### config.mk
export PLATFORM = asap7
export DESIGN_NAME = wrr_packet_scheduler
export DESIGN_NICKNAME = d
export VERILOG_FILES = /design/src/rtl/wrr_packet_scheduler_pkg.sv /design/src/rtl/wrr_packet_scheduler_picker.sv /design/src/rtl/wrr_packet_scheduler.sv
export SDC_FILE = /design/constraint.sdc
export NUM_CORES = 1
export LEC_CHECK = 0
export BUFFER_PORTS_ARGS = -buffer_cell BUFx2_ASAP7_75t_R
export CORE_ASPECT_RATIO = 1.5
export CORE_MARGIN = 1.5
export CORE_UTILIZATION = 45
export CORNER = TC
export DETAILED_ROUTE_END_ITERATION = 10
export PLACE_DENSITY = 0.7
export SLEW_MARGIN = 20
export SYNTH_ARGS = -nofsm -noshare
export SYNTH_HDL_FRONTEND = slang
export SYNTH_SLANG_ARGS = --single-unit
### constraint.sdc
# times in ps, capacitances in fF
create_clock -name clk_i -period 540 [get_ports clk_i]
set_input_delay 27 -clock clk_i [delete_from_list [all_inputs] [get_ports clk_i]]
set_output_delay 27 -clock clk_i [all_outputs]
set_load 0.5 [all_outputs]
### src/rtl/wrr_packet_scheduler_pkg.sv
// Shared definitions for the weighted round-robin packet scheduler.
//   wrr_state_e  : scheduler FSM states (idle, one-cycle arbitration, packet lock)
//   id_width     : grant-id width for a given requester count
//   turn_quota   : extra packets granted in a turn for a given weight (weight 0 acts as 1)
package wrr_packet_scheduler_pkg;

  typedef enum logic [1:0] {
    StIdle = 2'd0,
    StArb  = 2'd1,
    StLock = 2'd2
  } wrr_state_e;

  localparam int unsigned MinRequesters = 2;
  localparam int unsigned MaxRequesters = 16;

  // Width of an id able to address n requesters; never below one bit.
  function automatic int unsigned id_width(input int unsigned n);
    return (n > 1) ? unsigned'($clog2(n)) : 1;
  endfunction

  // A turn always carries at least one packet, so the remaining quota after the
  // first packet is max(weight, 1) - 1.
  function automatic int unsigned turn_quota(input int unsigned weight);
    return (weight == 0) ? 0 : weight - 1;
  endfunction

endpackage

### src/rtl/wrr_packet_scheduler_picker.sv
// Circular first-one selector.
// Scans the request mask starting at ptr_i + 1, wrapping past NumReq - 1 to 0,
// and returns the first set position. Purely combinational.
//   req_i   : request mask, one bit per requester
//   ptr_i   : id of the previous winner; the scan starts just after it
//   id_o    : selected requester id (0 when nothing is requested)
//   found_o : at least one request bit is set
module rr_priority_picker
  import wrr_packet_scheduler_pkg::*;
#(
  parameter int unsigned NumReq  = 2,
  parameter int unsigned IdWidth = 1
) (
  input  logic [NumReq-1:0]  req_i,
  input  logic [IdWidth-1:0] ptr_i,
  output logic [IdWidth-1:0] id_o,
  output logic               found_o
);

  // One extra bit holds ptr + offset before the wrap correction.
  localparam int unsigned IdxW = IdWidth + 1;

  logic [IdxW-1:0] idx;

  always_comb begin
    id_o    = '0;
    found_o = 1'b0;
    idx     = '0;
    // Offsets 1..NumReq visit every requester once, the previous winner last.
    for (int unsigned i = 1; i <= NumReq; i++) begin
      idx = {1'b0, ptr_i} + IdxW'(i);
      if (idx >= IdxW'(NumReq)) begin
        idx = idx - IdxW'(NumReq);
      end
      // The range guard keeps ids >= NumReq out even for non-power-of-2 counts.
      if (!found_o && (idx < IdxW'(NumReq)) && req_i[idx]) begin
        found_o = 1'b1;
        id_o    = idx[IdWidth-1:0];
      end
    end
  end

endmodule

### src/rtl/wrr_packet_scheduler.sv
// Weighted round-robin packet scheduler for one shared output stream port.
// Requesters own the port for whole packets; a requester may keep the port for
// up to max(weight, 1) consecutive packets (a "turn") before the round-robin
// pointer moves on. Every packet boundary costs exactly one arbitration cycle.
//   clk_i         : clock, rising edge
//   rst_in        : asynchronous active-low reset
//   s_valid_i     : per-requester TVALID
//   s_last_i      : per-requester TLAST
//   weight_i      : per-requester packets-per-turn, sampled at turn start
//   m_ready_i     : output-port TREADY
//   grant_o       : owning requester id (datapath mux select), registered
//   grant_valid_o : port is owned and grant_o is meaningful, registered
//   s_ready_o     : per-requester TREADY, only the owner sees m_ready_i
//   m_valid_o     : output-port TVALID
//   m_last_o      : output-port TLAST
module wrr_packet_scheduler
  import wrr_packet_scheduler_pkg::*;
#(
  parameter  int unsigned S_DATA_COUNT = 2,
  parameter  int unsigned WEIGHT_WIDTH = 4,
  localparam int unsigned T_ID___WIDTH = id_width(S_DATA_COUNT)
) (
  input  logic                    clk_i,
  input  logic                    rst_in,
  input  logic [S_DATA_COUNT-1:0] s_valid_i,
  input  logic [S_DATA_COUNT-1:0] s_last_i,
  input  logic [WEIGHT_WIDTH-1:0] weight_i [S_DATA_COUNT],
  input  logic                    m_ready_i,
  output logic [T_ID___WIDTH-1:0] grant_o,
  output logic                    grant_valid_o,
  output logic [S_DATA_COUNT-1:0] s_ready_o,
  output logic                    m_valid_o,
  output logic                    m_last_o
);

  // Pointer reset value gives requester 0 first priority.
  localparam logic [T_ID___WIDTH-1:0] PtrReset = T_ID___WIDTH'(S_DATA_COUNT - 1);

  wrr_state_e              state_q, state_d;
  logic [T_ID___WIDTH-1:0] grant_q, grant_d;
  logic                    grant_valid_q, grant_valid_d;
  logic [T_ID___WIDTH-1:0] ptr_q, ptr_d;
  logic [T_ID___WIDTH-1:0] cur_q, cur_d;
  logic [WEIGHT_WIDTH-1:0] quota_q, quota_d;

  logic [T_ID___WIDTH-1:0] pick_id;
  logic                    pick_found;
  logic [WEIGHT_WIDTH-1:0] pick_weight;
  logic                    in_lock;
  logic                    keep_turn;
  logic                    own_valid;
  logic                    own_last;
  logic                    last_xfer;

  rr_priority_picker #(
    .NumReq  (S_DATA_COUNT),
    .IdWidth (T_ID___WIDTH)
  ) u_picker (
    .req_i   (s_valid_i),
    .ptr_i   (ptr_q),
    .id_o    (pick_id),
    .found_o (pick_found)
  );

  assign in_lock     = (state_q == StLock);
  assign pick_weight = weight_i[pick_id];
  assign own_valid   = s_valid_i[grant_q];
  assign own_last    = s_last_i[grant_q];

  // The current turn continues only while quota remains and its owner still asks.
  assign keep_turn = (quota_q != '0) && s_valid_i[cur_q];

  // End of packet: a handshake on the owner's TLAST beat.
  assign last_xfer = in_lock && own_valid && m_ready_i && own_last;

  // Handshake steering: everything is gated on LOCK so reset and idle are quiet.
  always_comb begin
    s_ready_o = '0;
    m_valid_o = 1'b0;
    m_last_o  = 1'b0;
    if (in_lock) begin
      s_ready_o[grant_q] = m_ready_i;
      m_valid_o          = own_valid;
      m_last_o           = own_last;
    end
  end

  always_comb begin
    state_d       = state_q;
    grant_d       = grant_q;
    grant_valid_d = grant_valid_q;
    ptr_d         = ptr_q;
    cur_d         = cur_q;
    quota_d       = quota_q;

    unique case (state_q)
      StIdle: begin
        if (|s_valid_i) begin
          state_d = StArb;
        end
      end

      StArb: begin
        if (keep_turn) begin
          grant_d       = cur_q;
          grant_valid_d = 1'b1;
          quota_d       = quota_q - WEIGHT_WIDTH'(1);
          state_d       = StLock;
        end else if (pick_found) begin
          // New turn: weight is sampled here and nowhere else.
          grant_d       = pick_id;
          grant_valid_d = 1'b1;
          ptr_d         = pick_id;
          cur_d         = pick_id;
          quota_d       = WEIGHT_WIDTH'(turn_quota(32'(pick_weight)));
          state_d       = StLock;
        end else begin
          // Requests vanished: go quiet without moving the pointer.
          state_d = StIdle;
        end
      end

      StLock: begin
        // A dropped owner valid mid-packet just stalls; the grant is never revoked.
        if (last_xfer) begin
          grant_valid_d = 1'b0;
          state_d       = StArb;
        end
      end

      default: begin
        state_d       = StIdle;
        grant_valid_d = 1'b0;
      end
    endcase
  end

  always_ff @(posedge clk_i or negedge rst_in) begin
    if (!rst_in) begin
      state_q       <= StIdle;
      grant_q       <= '0;
      grant_valid_q <= 1'b0;
      ptr_q         <= PtrReset;
      cur_q         <= '0;
      quota_q       <= '0;
    end else begin
      state_q       <= state_d;
      grant_q       <= grant_d;
      grant_valid_q <= grant_valid_d;
      ptr_q         <= ptr_d;
      cur_q         <= cur_d;
      quota_q       <= quota_d;
    end
  end

  assign grant_o       = grant_q;
  assign grant_valid_o = grant_valid_q;

endmodule

==> impl_metrics.prom, run 1 <==
# TYPE chip_impl_metric gauge
chip_impl_info{name="timing.setup.critical_path_class",value="reg2out"} 1
chip_impl_metric{name="critPathMaxFanout",unit=""} 5
chip_impl_info{name="setup_repair_after_global_routing_missed_its_margin",value="no"} 1
chip_impl_metric{name="cts-root-to-sink-buffers",unit=""} 2
chip_impl_info{name="synth.top_cells.by_area",value="DFFASRHQNx1_ASAP7_75t_R (33%), AO21x1_ASAP7_75t_R (11%), OA21x2_ASAP7_75t_R (7.1%)"} 1
chip_impl_info{name="worstPathCellList",value="INVx1 > NOR2x1 > AND2x2 > BUFx2"} 1
chip_impl_metric{name="remaining_drc_errors",unit=""} 0
chip_impl_metric{name="avgRoutedWirePerCell",unit="um"} 1.40
chip_impl_metric{name="final_cell_area",unit="um^2"} 14.9
chip_impl_metric{name="synthDominantCellAreaShare",unit=""} 0.330
chip_impl_metric{name="placed_cell_area",unit="um^2"} 14.3
chip_impl_metric{name="max-cap-violations",unit=""} 0
chip_impl_info{name="cts_tree",value="done"} 1
chip_impl_metric{name="design.final.nets",unit=""} 144
chip_impl_metric{name="grt_usage",unit=""} 0.0461
chip_impl_info{name="clock_root_cell",value="BUFx2_ASAP7_75t_R"} 1
chip_impl_info{name="synth_top_flop_cell",value="DFFASRHQNx1_ASAP7_75t_R"} 1
chip_impl_metric{name="dieWidth",unit="um"} 7.12
chip_impl_metric{name="netSwitchingFraction",unit=""} 0.371
chip_impl_metric{name="share_of_post_route_cells_with_drive_strength_above_1",unit=""} 0.383
chip_impl_info{name="post_synth_top_area_cell",value="DFFASRHQNx1_ASAP7_75t_R"} 1
chip_impl_metric{name="syn-cell-area",unit="um^2"} 11.5
chip_impl_metric{name="syn_to_final_growth",unit="%"} 30.1
chip_impl_metric{name="hold_viol_final",unit=""} 0
chip_impl_metric{name="cellInternalPower",unit="uW"} 84.9
chip_impl_metric{name="stdcell_count",unit=""} 172
chip_impl_metric{name="final.setup_skew",unit="ps"} 3.04
chip_impl_metric{name="power.sequential.fraction",unit=""} 0.350
chip_impl_metric{name="max_freq",unit="MHz"} 4120
chip_impl_metric{name="slew_viol_final",unit=""} 0
chip_impl_info{name="run_status",value="complete, no violations"} 1
chip_impl_metric{name="final_antenna_diode_count",unit=""} 0
chip_impl_metric{name="route.antenna.remaining_nets",unit=""} 0
chip_impl_info{name="worst_hold_path_type",value="in2async"} 1
chip_impl_metric{name="drtIter0Drc",unit=""} 11
chip_impl_metric{name="power.ir.vdd_worst",unit="V"} 0.00325
chip_impl_metric{name="synth-warning-count",unit=""} 1
chip_impl_metric{name="grt_pass1_vias",unit=""} 922
chip_impl_metric{name="grt_remaining_overflow",unit=""} 0
chip_impl_metric{name="final_critical_path_setup_slack",unit="ps"} 297
chip_impl_metric{name="fp-row-count",unit=""} 22
chip_impl_metric{name="cts_sinks",unit=""} 10
chip_impl_metric{name="timing.slew.headroom",unit=""} 0.767
chip_impl_metric{name="postCtsSetupRepairBufs",unit=""} 0
chip_impl_metric{name="p_sw",unit="uW"} 50.2
chip_impl_metric{name="syn_avg_cell_area",unit="um^2"} 0.122
chip_impl_metric{name="power_density",unit="mW/mm^2"} 9050
chip_impl_metric{name="min_period_over_period",unit=""} 0.450
chip_impl_info{name="critical_path.startpoint_type",value="register"} 1
chip_impl_metric{name="clkSlewWorstSetupHoldPaths",unit="ps"} 21
chip_impl_metric{name="placed_cells_incl_taps",unit=""} 165
chip_impl_metric{name="first_pass_grt_wire_length",unit="um"} 389
chip_impl_metric{name="share_comb_of_total_power",unit=""} 0.507
chip_impl_metric{name="latest_clock_arrival_within_the_worst_skew_pair",unit="ps"} 40
chip_impl_metric{name="floorplan.core_area",unit="um^2"} 24.4
chip_impl_info{name="cp_top_family",value="flip-flops"} 1
chip_impl_metric{name="worst_ep_required_time",unit="ps"} 513
chip_impl_metric{name="initial_core_util",unit=""} 0.471
chip_impl_metric{name="synth-seq-area-share",unit=""} 0.330
chip_impl_metric{name="boundaryPins",unit=""} 21
chip_impl_metric{name="critPathBufInv",unit=""} 2
chip_impl_info{name="yosys.cell_count.top_type",value="AO21x1_ASAP7_75t_R"} 1
chip_impl_metric{name="overall_via_count_from_detail_route",unit=""} 947
chip_impl_info{name="crit_startpoint",value="state_q[0]"} 1
chip_impl_metric{name="ys_ff_latch",unit=""} 10
chip_impl_metric{name="fin_setup_tns",unit="ps"} 0
chip_impl_metric{name="placement.setup.worst_slack",unit="ps"} 306
chip_impl_metric{name="post-dp-hpwl",unit="um"} 197
chip_impl_metric{name="floorplan.die_area",unit="um^2"} 65.4
chip_impl_metric{name="largest_net_degree_at_the_start_of_global_routing",unit=""} 11
chip_impl_metric{name="cts_buffer_count",unit=""} 3
chip_impl_metric{name="io_buffer_count",unit=""} 20
chip_impl_metric{name="worst_path_largest_cell_delay",unit="ps"} 73
chip_impl_metric{name="first_pass_iters",unit=""} 2
chip_impl_metric{name="utilization",unit=""} 0.612
chip_impl_metric{name="drt-total-wl",unit="um"} 240
chip_impl_metric{name="gpl.final_weighted_congestion",unit=""} 0.595
chip_impl_metric{name="p_clk_frac",unit=""} 0.143
chip_impl_metric{name="synth_cell_type_count",unit=""} 23
chip_impl_metric{name="postSynthCellCount",unit=""} 94
chip_impl_metric{name="endpoint_arrival_time_on_the_critical_path",unit="ps"} 216
chip_impl_metric{name="tightestPinTransition",unit="ps"} 74.7
chip_impl_info{name="crit-reg2reg-launch",value="ptr_q"} 1
chip_impl_metric{name="viasPerCell",unit=""} 5.51
chip_impl_metric{name="static-leakage-power",unit="uW"} 0.00992
chip_impl_metric{name="htreeDepth",unit=""} 1
chip_impl_info{name="synth_top_cells_by_count",value="AO21x1_ASAP7_75t_R (15), INVx1_ASAP7_75t_R (12), DFFASRHQNx1_ASAP7_75t_R (10)"} 1
chip_impl_metric{name="setup-violations-final",unit=""} 0
chip_impl_info{name="critical-path-slowest-cell",value="DFFASRHQNx1_ASAP7_75t_R"} 1
chip_impl_metric{name="synthArstFlopShare",unit=""} 1.00
chip_impl_metric{name="fin_crit",unit="ps"} 243
chip_impl_metric{name="die_h",unit="um"} 9.19
chip_impl_info{name="setup.worst_path.end_class",value="primary output"} 1
[metal layers]
layer / GRT usage / vias to the layer above / wire length [um]
M7: 0 / - / 0
M5: 0.0193 / 0 / 7
M4: 0.0200 / 9 / 21
M6: 0 / 0 / 0
M1: - / 389 / -
M2: 0.0846 / 500 / 85
M3: 0.0984 / 49 / 125
[final timing paths]
path	end	slack, ps	cells past startpoint
setup reg to reg	quota_q[2]	298	5
hold / removal	quota_q[2]	11	3
max in group asynchronous	grant_o	483	4
setup / recovery	m_valid_o	297	4
hold reg to reg	quota_q[3]	60	1
min in group clk_i	state_q[0]	19	3
[timing repair]
action,CTS,global route
endpoints found under the hold margin,10,0
hold buffers,3,0
setup endpoints to repair,0,0
gates resized for setup,0,0
[cell type report]
cell class	count	area (um^2)
Timing Repair Buffer	23	1.68
Fill cell	152	9.45
Clock buffer	4	0.394
Inverter	12	0.525
Tap cell	44	1.28
Tie cell	10	0.437
Sequential cell	10	3.79
Multi-Input combinational cell	69	6.82
[placed cells by master, fill, tap and decap left out]
| cell type | count |
|---|---|
| OR3x1_ASAP7_75t_R | 3 |
| AO221x2_ASAP7_75t_R | 1 |
| NOR2x1_ASAP7_75t_R | 9 |
| OR4x1_ASAP7_75t_R | 1 |
| AOI221x1_ASAP7_75t_R | 1 |
| BUFx8_ASAP7_75t_R | 1 |
| BUFx2_ASAP7_75t_R | 26 |
| OA21x2_ASAP7_75t_R | 8 |
| OR2x2_ASAP7_75t_R | 1 |
| TIEHIx1_ASAP7_75t_R | 10 |
| AND2x2_ASAP7_75t_R | 6 |
| AOI21x1_ASAP7_75t_R | 3 |
| NAND2x1_ASAP7_75t_R | 3 |
| DFFASRHQNx1_ASAP7_75t_R | 10 |
| AO21x1_ASAP7_75t_R | 15 |
| AO21x2_ASAP7_75t_R | 1 |
| OAI22x1_ASAP7_75t_R | 1 |
| OA211x2_ASAP7_75t_R | 4 |
| INVx1_ASAP7_75t_R | 12 |
| AND3x1_ASAP7_75t_R | 8 |
| AO33x2_ASAP7_75t_R | 1 |
| OR5x1_ASAP7_75t_R | 1 |
| OAI21x1_ASAP7_75t_R | 1 |
| NAND3x1_ASAP7_75t_R | 1 |
[cell families (layout without fill, tap and decap cells)]
group           Yosys count  in the layout  share of synthesized area
compound gates           36             36                      0.333
simple gates             33             33                      0.262
buf+inv                  14             39                     0.0712
other cells               1             10                    0.00381
flops                    10             10                      0.330
[through the flow]
step                      hold slack, ps  power (uW)
after floorplan                    0.332         103
after global placement              30.6         115
after detailed placement            31.0         116
after CTS                           11.0         135
after global routing                10.4         140
final                               11.4         135
[power by group through the flow]
stage          Sequential (uW)  Clock (uW)  Combinational [uW]
2_1_floorplan             46.5           0                56.7
3_3_place_gp              47.7           0                67.8
3_5_place_dp              47.8           0                67.8
4_1_cts                   47.2        19.7                68.5
5_1_grt                   48.1        20.4                72.0
6_report                  47.3        19.4                68.5
[sequential cells by signal (all words and copies together) (netlist names)]
register / flops
state_q: 2
grant_valid_o: 1
grant_o: 1
cur_q: 1
quota_q: 4
ptr_q: 1
[worst register-to-register path: cells and delay by family, from the launching register on]
kind            cells  stage delay [ps]
flops               1               74
buf+inv             1               21
compound gates      4              129
Power figures use the tool's default switching activity.
==> inputs of run 2 (changes only) <==
--- a/config.mk
+++ b/config.mk
@@ -5,13 +5,14 @@
 export SDC_FILE = /design/constraint.sdc
 export NUM_CORES = 1
 export LEC_CHECK = 0
+export ABC_AREA = 1
 export BUFFER_PORTS_ARGS = -buffer_cell BUFx2_ASAP7_75t_R
 export CORE_ASPECT_RATIO = 1.5
 export CORE_MARGIN = 1.5
 export CORE_UTILIZATION = 45
 export CORNER = TC
 export DETAILED_ROUTE_END_ITERATION = 10
-export PLACE_DENSITY = 0.7
+export PLACE_DENSITY = 0.69
 export SLEW_MARGIN = 20
 export SYNTH_ARGS = -nofsm -noshare
 export SYNTH_HDL_FRONTEND = slang
==> constraint.sdc (replaced) <==
# times in ps, capacitances in fF
create_clock -name clk_i -period 235 [get_ports clk_i]
set_input_delay 11.75 -clock clk_i [delete_from_list [all_inputs] [get_ports clk_i]]
set_output_delay 11.75 -clock clk_i [all_outputs]
set_load 0.5 [all_outputs]
==> run 2 against run 1 <==
  * Die area grew 6.0%
  * Flip-flop and latch count is the same
  * Cell area grew 18%
  * Critical endpoint is now quota_q[2]
  * Sequential power grew 110%
  * Non-clock buffer count grew 13
  * First-iteration DRC count grew 64%
  * Synthesized cell count grew 17%
  * Critical path depth grew 4
  * Sequential share of layout area shrank 3.8 points
  * Via count grew 4.3%
  * Clock skew shrank 0.72 ps
  * Total power grew to 2.7 times the previous value
==> impl_metrics.prom, run 2 <==
# TYPE chip_impl_metric gauge
chip_impl_metric{name="syn_to_final_growth",unit="%"} 39.9
chip_impl_metric{name="hold-worst-slack",unit="ps"} 16.2
chip_impl_metric{name="worst_ep_required_time",unit="ps"} 257
chip_impl_metric{name="die_h",unit="um"} 9.48
chip_impl_info{name="clock_root_cell",value="BUFx2_ASAP7_75t_R"} 1
chip_impl_metric{name="cts-root-to-sink-buffers",unit=""} 2
chip_impl_metric{name="wirelength_m2",unit="um"} 71
chip_impl_info{name="timing.setup.critical_path_class",value="reg2reg"} 1
chip_impl_metric{name="share_of_post_route_cells_with_drive_strength_above_1",unit=""} 0.361
chip_impl_metric{name="total_power",unit="uW"} 366
chip_impl_metric{name="final_antenna_diode_count",unit=""} 0
chip_impl_metric{name="design.final.nets",unit=""} 174
chip_impl_info{name="critical_path.startpoint_type",value="register"} 1
chip_impl_info{name="top_regs",value="quota_q: 4 flops, state_q: 2 flops"} 1
chip_impl_metric{name="utilization",unit=""} 0.664
chip_impl_metric{name="final.fill_count",unit=""} 167
chip_impl_metric{name="grt_pass1_vias",unit=""} 1043
chip_impl_metric{name="power_density",unit="mW/mm^2"} 20800
chip_impl_metric{name="placed_cells_incl_taps",unit=""} 196
chip_impl_metric{name="synth_cell_type_count",unit=""} 20
chip_impl_metric{name="cellInternalPower",unit="uW"} 215
chip_impl_metric{name="hold_viol_final",unit=""} 0
chip_impl_metric{name="first_pass_grt_wire_length",unit="um"} 421
chip_impl_metric{name="latest_clock_arrival_within_the_worst_skew_pair",unit="ps"} 39
chip_impl_metric{name="tightestPinTransition",unit="ps"} 55.2
chip_impl_metric{name="final.setup_skew",unit="ps"} 2.32
chip_impl_metric{name="synth-simple-area-share",unit=""} 0.363
chip_impl_info{name="synth_top_cells_by_count",value="INVx1_ASAP7_75t_R (22), NAND2x1_ASAP7_75t_R (22), OAI21x1_ASAP7_75t_R (11)"} 1
chip_impl_metric{name="synth-warning-count",unit=""} 1
chip_impl_metric{name="yosys.area_share.xor_xnor",unit=""} 0.0127
chip_impl_info{name="run_status",value="complete, no violations"} 1
chip_impl_info{name="critical-path-slowest-cell",value="DFFASRHQNx1_ASAP7_75t_R"} 1
chip_impl_info{name="leading_cell_types_in_the_layout_fill_and_taps_excluded",value="BUFx2_ASAP7_75t_R (26), INVx1_ASAP7_75t_R (21), NAND2x1_ASAP7_75t_R (21), BUFx3_ASAP7_75t_R (12), OAI21x1_ASAP7_75t_R (11)"} 1
chip_impl_metric{name="largest_net_degree_at_the_start_of_global_routing",unit=""} 11
chip_impl_info{name="cts_tree",value="done"} 1
chip_impl_metric{name="postSynthCellCount",unit=""} 110
chip_impl_metric{name="p_sw",unit="uW"} 151
chip_impl_metric{name="p_clk_frac",unit=""} 0.121
chip_impl_metric{name="synth_compound_gate_area_share",unit=""} 0.231
chip_impl_metric{name="drt-total-wl",unit="um"} 241
chip_impl_metric{name="netSwitchingFraction",unit=""} 0.413
chip_impl_metric{name="slew_viol_final",unit=""} 0
chip_impl_metric{name="ys_ff_latch",unit=""} 10
chip_impl_metric{name="share_comb_of_total_power",unit=""} 0.611
chip_impl_metric{name="remaining_drc_errors",unit=""} 0
chip_impl_metric{name="setup-violations-final",unit=""} 0
chip_impl_metric{name="worst_path_largest_cell_delay",unit="ps"} 65
chip_impl_info{name="setup.worst_path.end_class",value="register"} 1
chip_impl_metric{name="dieWidth",unit="um"} 7.32
chip_impl_info{name="synth.top_cells.by_area",value="DFFASRHQNx1_ASAP7_75t_R (30%), NAND2x1_ASAP7_75t_R (15%), OAI21x1_ASAP7_75t_R (10%)"} 1
chip_impl_metric{name="sequential_cell_area",unit="um^2"} 3.79
chip_impl_metric{name="io_buffer_count",unit=""} 20
chip_impl_metric{name="max-cap-violations",unit=""} 0
chip_impl_metric{name="stdcell_count",unit=""} 204
chip_impl_metric{name="synthArstFlopShare",unit=""} 1.00
chip_impl_metric{name="synth-seq-area-share",unit=""} 0.301
chip_impl_info{name="worst_hold_path_type",value="in2async"} 1
chip_impl_metric{name="initial_core_util",unit=""} 0.475
chip_impl_metric{name="gpl.final_weighted_congestion",unit=""} 0.503
chip_impl_metric{name="m3_layer_wire_length_in_the_routed_design",unit="um"} 138
chip_impl_metric{name="syn_avg_cell_area",unit="um^2"} 0.114
chip_impl_metric{name="floorplan.die_area",unit="um^2"} 69.3
chip_impl_info{name="largest_reg_by_ff_count",value="quota_q"} 1
chip_impl_metric{name="cts_buffer_count",unit=""} 3
chip_impl_metric{name="clkSlewWorstSetupHoldPaths",unit="ps"} 20
chip_impl_metric{name="min_period_over_period",unit=""} 0.992
chip_impl_metric{name="syn-cell-area",unit="um^2"} 12.6
chip_impl_info{name="synth_top_flop_cell",value="DFFASRHQNx1_ASAP7_75t_R"} 1
chip_impl_metric{name="synth_adder_area_share",unit=""} 0
chip_impl_metric{name="max_freq",unit="MHz"} 4290
chip_impl_metric{name="cts_sinks",unit=""} 10
chip_impl_metric{name="timing.slew.headroom",unit=""} 0.827
chip_impl_metric{name="boundaryPins",unit=""} 21
chip_impl_metric{name="route.antenna.remaining_nets",unit=""} 0
chip_impl_metric{name="final_cell_area",unit="um^2"} 17.6
chip_impl_metric{name="post-dp-hpwl",unit="um"} 220
chip_impl_info{name="setup_repair_after_global_routing_missed_its_margin",value="yes"} 1
chip_impl_metric{name="drtIter0Drc",unit=""} 18
chip_impl_info{name="worstPathCellList",value="OAI21x1 > BUFx3 > NAND2x1 > OAI21x1 > INVx1 > NOR3x1 > OAI21x1 > NAND2x2"} 1
chip_impl_metric{name="power.sequential.fraction",unit=""} 0.268
chip_impl_metric{name="critPathMaxFanout",unit=""} 5
chip_impl_info{name="layout.cells.most_common",value="BUFx2_ASAP7_75t_R"} 1
chip_impl_metric{name="multi_input_comb_area",unit="um^2"} 7.70
chip_impl_info{name="critPathMostFrequentCell",value="OAI21x1_ASAP7_75t_R"} 1
chip_impl_metric{name="fp-row-count",unit=""} 23
chip_impl_metric{name="placed_cell_area",unit="um^2"} 16.9
chip_impl_info{name="post_synth_top_area_cell",value="DFFASRHQNx1_ASAP7_75t_R"} 1
chip_impl_metric{name="synthDominantCellAreaShare",unit=""} 0.301
chip_impl_metric{name="power.ir.vdd_worst",unit="V"} 0.00899
chip_impl_metric{name="static-leakage-power",unit="uW"} 0.0120
chip_impl_metric{name="viasPerCell",unit=""} 4.84
chip_impl_metric{name="fin_crit",unit="ps"} 233
chip_impl_metric{name="htreeDepth",unit=""} 1
chip_impl_metric{name="max_reg_flops",unit=""} 4
chip_impl_metric{name="grt_usage",unit=""} 0.0481
chip_impl_metric{name="endpoint_arrival_time_on_the_critical_path",unit="ps"} 255
chip_impl_metric{name="grt_remaining_overflow",unit=""} 0
chip_impl_metric{name="avgRoutedWirePerCell",unit="um"} 1.18
chip_impl_metric{name="floorplan.core_area",unit="um^2"} 26.5
chip_impl_info{name="main_combinational_cell_family_by_area_after_synthesis",value="simple AND/OR/NAND/NOR gates"} 1
chip_impl_metric{name="overall_via_count_from_detail_route",unit=""} 988
chip_impl_metric{name="first_pass_iters",unit=""} 2
chip_impl_metric{name="route.m4.wl",unit="um"} 15
## run 2: changes by cell type after synthesis, moves of 2 or more
cell                 change
OA21x2_ASAP7_75t_R       -7
NAND2x2_ASAP7_75t_R      +4
INVx1_ASAP7_75t_R       +10
BUFx6f_ASAP7_75t_R       -2
AND3x1_ASAP7_75t_R       -6
OAI21x1_ASAP7_75t_R     +10
AND2x2_ASAP7_75t_R       -2
NAND2x1_ASAP7_75t_R     +19
OA211x2_ASAP7_75t_R      -4
AO21x1_ASAP7_75t_R      -10
AOI21x1_ASAP7_75t_R      +5
## run 2: per-layer routing
metal | part of all wire | vias to the layer above | GRT usage
M1 | - | 423 | -
M2 | 0.29 | 517 | 0.0733
M3 | 0.57 | 34 | 0.113
M4 | 0.062 | 14 | 0.0156
M5 | 0.058 | 0 | 0.0291
M6 | 0 | 0 | 0
M7 | 0 | - | 0
## run 2: worst paths after layout
check                                    from       endpoint  slack, ps  cells after the start
worst max register to register          ptr_q     quota_q[2]          2                      8
worst max-delay path                    ptr_q     quota_q[2]          2                      8
worst min register to register  grant_valid_o  grant_valid_o         56                      1
worst min-delay path                   rst_in     state_q[1]         16                      4
min in group clk_i                  m_ready_i     state_q[0]         17                      4
max in group asynchronous              rst_in          ptr_q        182                      4
## run 2: cells by family (layout without fill, tap and decap cells)
| group | after synthesis | in the layout |
|---|---|---|
| flip-flops | 10 | 10 |
| AND/OR/NAND/NOR | 48 | 48 |
| AO/OA/AOI/OAI | 26 | 26 |
| other | 1 | 10 |
| buffers and inverters | 24 | 63 |
| XOR/XNOR | 1 | 1 |
## run 2: repair_timing
item,in CTS,in global routing
gates resized for setup,0,1
hold buffers,3,0
endpoints found under the setup margin,0,7
setup buffers,0,1
endpoints found under the hold margin,10,0
## run 2: metrics by stage
step | setup TNS, ps | setup WS, ps
2_1_floorplan | -1.91 | -1.91
3_3_place_gp | 0 | 5.11
3_5_place_dp | 0 | 3.42
4_1_cts | 0 | 2.34
5_1_grt | -6.04 | -3.26
6_report | 0 | 1.91
## run 2: worst max-delay path, delay by kind of cell, from the launching register on
kind | cells | cell delay (ps)
buffers and inverters | 2 | 49
AND/OR/NAND/NOR | 3 | 40
flip-flops | 1 | 65
AO/OA/AOI/OAI | 3 | 61
## run 2: layout make-up
| cell class | count | area share |
|---|---|---|
| Tie cell | 10 | 0.0249 |
| Timing Repair Buffer | 36 | 0.163 |
| Tap cell | 46 | 0.0762 |
| Inverter | 23 | 0.0605 |
| Clock buffer | 4 | 0.0224 |
| Multi-Input combinational cell | 75 | 0.437 |
| Sequential cell | 10 | 0.215 |
## run 2: power groups by stage
stage,logic (uW),registers [uW],clock network (uW)
6_report,223,98.2,44.2
5_1_grt,235,99.9,46.6
4_1_cts,221,98.8,45.0
3_5_place_dp,219,100,0
3_3_place_gp,218,99.5,0
2_1_floorplan,153,106,0
==> inputs of run 3 (changes only) <==
--- a/config.mk
+++ b/config.mk
@@ -7,12 +7,15 @@
 export LEC_CHECK = 0
 export ABC_AREA = 1
 export BUFFER_PORTS_ARGS = -buffer_cell BUFx2_ASAP7_75t_R
+export CAP_MARGIN = 15
+export CELL_PAD_IN_SITES_DETAIL_PLACEMENT = 1
+export CELL_PAD_IN_SITES_GLOBAL_PLACEMENT = 1
 export CORE_ASPECT_RATIO = 1.5
 export CORE_MARGIN = 1.5
-export CORE_UTILIZATION = 45
+export CORE_UTILIZATION = 41
 export CORNER = TC
 export DETAILED_ROUTE_END_ITERATION = 10
-export PLACE_DENSITY = 0.69
+export PLACE_DENSITY_LB_ADDON = 0.1
 export SLEW_MARGIN = 20
 export SYNTH_ARGS = -nofsm -noshare
 export SYNTH_HDL_FRONTEND = slang
==> run 3 against run 2 <==
  * Clock power increased by 4%
  * Final cell count up 0.98%
  * Largest cell class unchanged
  * Largest power group unchanged
  * Total power up 2.7%
  * Combinational power rose by 4%
  * Routed wire length is 9.5% higher
  * Via count decreased by 0.30%
  * Die area rose by 6.2%
  * Register-to-register slack improved by 7 ps
  * Highest routed layer unchanged
  * Critical path depth is the same
  * Worst setup slack gained 7.1 ps
  * Sequential share of layout area decreased by 0.23 points
==> impl_metrics.prom, run 3 (same netlist as run 2, synthesis figures left out) <==
# TYPE chip_impl_metric gauge
chip_impl_metric{name="tightestPinTransition",unit="ps"} 47.9
chip_impl_metric{name="power.ir.vdd_worst",unit="V"} 0.00581
chip_impl_info{name="cts_tree",value="done"} 1
chip_impl_info{name="worstSetupEndpoint",value="quota_q[2]"} 1
chip_impl_info{name="crit-reg2reg-capture",value="quota_q[2]"} 1
chip_impl_metric{name="fp-row-count",unit=""} 24
chip_impl_metric{name="overall_via_count_from_detail_route",unit=""} 985
chip_impl_info{name="worst_hold_path_type",value="in2async"} 1
chip_impl_metric{name="setup_slack_on_the_worst_flop_to_flop_path",unit="ps"} 9
chip_impl_info{name="top_regs",value="quota_q: 4 flops, state_q: 2 flops"} 1
chip_impl_metric{name="avgRoutedWirePerCell",unit="um"} 1.28
chip_impl_metric{name="cellInternalPower",unit="uW"} 219
chip_impl_metric{name="wirelength_m2",unit="um"} 81
chip_impl_metric{name="floorplan.core_area",unit="um^2"} 29.0
chip_impl_metric{name="multi_input_comb_area",unit="um^2"} 7.76
chip_impl_metric{name="route.m4.wl",unit="um"} 10
chip_impl_metric{name="floorplan.die_area",unit="um^2"} 73.6
chip_impl_metric{name="cts_sinks",unit=""} 10
chip_impl_metric{name="sequential_cell_area",unit="um^2"} 3.79
chip_impl_metric{name="worst-r2r-cell-count",unit=""} 8
chip_impl_metric{name="m3_layer_wire_length_in_the_routed_design",unit="um"} 154
chip_impl_info{name="critical_path.startpoint_type",value="register"} 1
chip_impl_metric{name="placed_cells_incl_taps",unit=""} 199
chip_impl_metric{name="min_period_over_period",unit=""} 0.961
chip_impl_metric{name="share_comb_of_total_power",unit=""} 0.617
chip_impl_metric{name="static-leakage-power",unit="uW"} 0.0123
chip_impl_info{name="leading_cell_types_in_the_layout_fill_and_taps_excluded",value="BUFx2_ASAP7_75t_R (26), NAND2x1_ASAP7_75t_R (21), INVx1_ASAP7_75t_R (20), OAI21x1_ASAP7_75t_R (11), BUFx3_ASAP7_75t_R (11)"} 1
chip_impl_metric{name="timing.slew.headroom",unit=""} 0.850
chip_impl_info{name="setup_repair_after_global_routing_missed_its_margin",value="yes"} 1
chip_impl_metric{name="drtIter0Drc",unit=""} 25
chip_impl_metric{name="post-dp-hpwl",unit="um"} 241
chip_impl_metric{name="initial_core_util",unit=""} 0.433
chip_impl_metric{name="latest_clock_arrival_within_the_worst_skew_pair",unit="ps"} 40
chip_impl_metric{name="max_freq",unit="MHz"} 4430
chip_impl_metric{name="hold_viol_final",unit=""} 0
chip_impl_metric{name="cts_buffer_count",unit=""} 3
chip_impl_metric{name="clkSlewWorstSetupHoldPaths",unit="ps"} 22
chip_impl_metric{name="p_clk_frac",unit=""} 0.122
chip_impl_metric{name="io_buffer_count",unit=""} 20
chip_impl_metric{name="route.antenna.remaining_nets",unit=""} 0
chip_impl_metric{name="stdcell_count",unit=""} 206
chip_impl_metric{name="remaining_drc_errors",unit=""} 0
chip_impl_info{name="layout.cells.most_common",value="BUFx2_ASAP7_75t_R"} 1
chip_impl_metric{name="grt_usage",unit=""} 0.0463
chip_impl_metric{name="design.final.nets",unit=""} 174
chip_impl_info{name="crit_startpoint",value="ptr_q"} 1
chip_impl_metric{name="critPathMaxFanout",unit=""} 4
chip_impl_metric{name="die_h",unit="um"} 9.79
chip_impl_metric{name="cts-root-to-sink-buffers",unit=""} 2
chip_impl_metric{name="max-cap-violations",unit=""} 0
chip_impl_metric{name="power_density",unit="mW/mm^2"} 21100
chip_impl_info{name="run_status",value="complete, no violations"} 1
chip_impl_metric{name="final.setup_skew",unit="ps"} 2.71
chip_impl_info{name="setup.worst_path.end_class",value="register"} 1
chip_impl_metric{name="syn_to_final_growth",unit="%"} 41.4
chip_impl_metric{name="fin_crit",unit="ps"} 226
chip_impl_metric{name="grt_remaining_overflow",unit=""} 0
chip_impl_metric{name="slew_viol_final",unit=""} 0
chip_impl_metric{name="largest_net_degree_at_the_start_of_global_routing",unit=""} 11
chip_impl_metric{name="final_antenna_diode_count",unit=""} 0
chip_impl_metric{name="share_of_post_route_cells_with_drive_strength_above_1",unit=""} 0.373
chip_impl_metric{name="first_pass_grt_wire_length",unit="um"} 448
chip_impl_metric{name="drt-total-wl",unit="um"} 264
chip_impl_info{name="clock_root_cell",value="BUFx2_ASAP7_75t_R"} 1
chip_impl_metric{name="worst_ep_required_time",unit="ps"} 259
chip_impl_metric{name="gpl.final_weighted_congestion",unit=""} 0.511
chip_impl_metric{name="htreeDepth",unit=""} 1
chip_impl_metric{name="grt_pass1_vias",unit=""} 1099
chip_impl_metric{name="endpoint_arrival_time_on_the_critical_path",unit="ps"} 250
chip_impl_metric{name="viasPerCell",unit=""} 4.78
chip_impl_metric{name="p_sw",unit="uW"} 157
chip_impl_metric{name="boundaryPins",unit=""} 21
chip_impl_info{name="crit-reg2reg-launch",value="ptr_q"} 1
chip_impl_metric{name="dieWidth",unit="um"} 7.52
chip_impl_metric{name="first_pass_iters",unit=""} 2
chip_impl_info{name="timing.setup.critical_path_class",value="reg2reg"} 1
chip_impl_metric{name="power.sequential.fraction",unit=""} 0.261
chip_impl_metric{name="max_reg_flops",unit=""} 4
chip_impl_metric{name="setup-violations-final",unit=""} 0
chip_impl_info{name="largest_reg_by_ff_count",value="quota_q"} 1
chip_impl_metric{name="final.fill_count",unit=""} 259
chip_impl_metric{name="hold-worst-slack",unit="ps"} 14.5
chip_impl_metric{name="netSwitchingFraction",unit=""} 0.417
## run 3: cell types whose count changed in the layout (fill, tap and decap cells not counted)
cell	previous run	this run
NOR2x2_ASAP7_75t_R	1	2
INVx2_ASAP7_75t_R	0	1
BUFx6f_ASAP7_75t_R	1	2
NOR2x1_ASAP7_75t_R	10	9
BUFx3_ASAP7_75t_R	12	11
INVx1_ASAP7_75t_R	21	20
## run 3: repair_timing
| item | CTS | global route |
|---|---|---|
| resized for setup | 0 | 3 |
| hold buffers | 3 | 0 |
| endpoints found under the hold margin | 10 | 0 |
| setup endpoints to repair | 0 | 4 |
| setup buffers | 0 | 0 |
## run 3: worst max-delay path, stage by stage, from the launching register on
cell and delay, ps:
DFFASRHQNx1_ASAP7_75t_R 63, INVx1_ASAP7_75t_R 17, AOI21x1_ASAP7_75t_R 28, NAND2x1_ASAP7_75t_R 19, NAND2x2_ASAP7_75t_R 21, NOR2x2_ASAP7_75t_R 18, OAI21x1_ASAP7_75t_R 16, OAI21x1_ASAP7_75t_R 16
NAND2x2_ASAP7_75t_R 12
## run 3: routing by layer
| metal | GRT usage | up-vias | share of wire |
|---|---|---|---|
| M1 | - | 423 | - |
| M2 | 0.0680 | 518 | 0.31 |
| M3 | 0.113 | 32 | 0.58 |
| M4 | 0.00995 | 12 | 0.038 |
| M5 | 0.0296 | 0 | 0.064 |
| M6 | 0 | 0 | 0 |
| M7 | 0 | - | 0 |
## run 3: worst min path at each step
stage                       from          to  slack, ps
after global routing      rst_in  quota_q[3]         16
after global placement    rst_in     grant_o         16
after CTS                 rst_in  quota_q[3]         15
final                     rst_in  quota_q[2]         14
after detailed placement  rst_in     grant_o         16
after floorplan           rst_in       ptr_q        -15
## run 3: per-stage QoR
stage,setup TNS (ps),worst slack (ps),utilization,instance area [um^2],power [uW]
5_1_grt,-0.501,-0.501,0.612,17.8,391
3_3_place_gp,0,7.10,0.588,17.1,325
3_5_place_dp,0,4.96,0.588,17.1,331
6_report,0,9.06,0.612,17.8,376
2_1_floorplan,-1.91,-1.91,-,13.1,259
4_1_cts,0,2.49,0.609,17.7,377
## run 3: final cells by class
cell class              instances  share of cell area
tie cells                      10              0.0246
repair buffers                 36               0.165
multi-input cells              75               0.436
clock buffers                   4              0.0221
well taps                      48              0.0787
flip-flops and latches         10               0.213
inverters                      23              0.0607
## run 3: power groups by stage
stage | clock network, uW | registers, uW | logic (uW)
global route | 47.0 | 100 | 244
CTS | 45.9 | 98.7 | 232
floorplan | 0 | 106 | 153
global placement | 0 | 99.2 | 226
finish | 45.8 | 98.1 | 232
detailed placement | 0 | 100 | 230
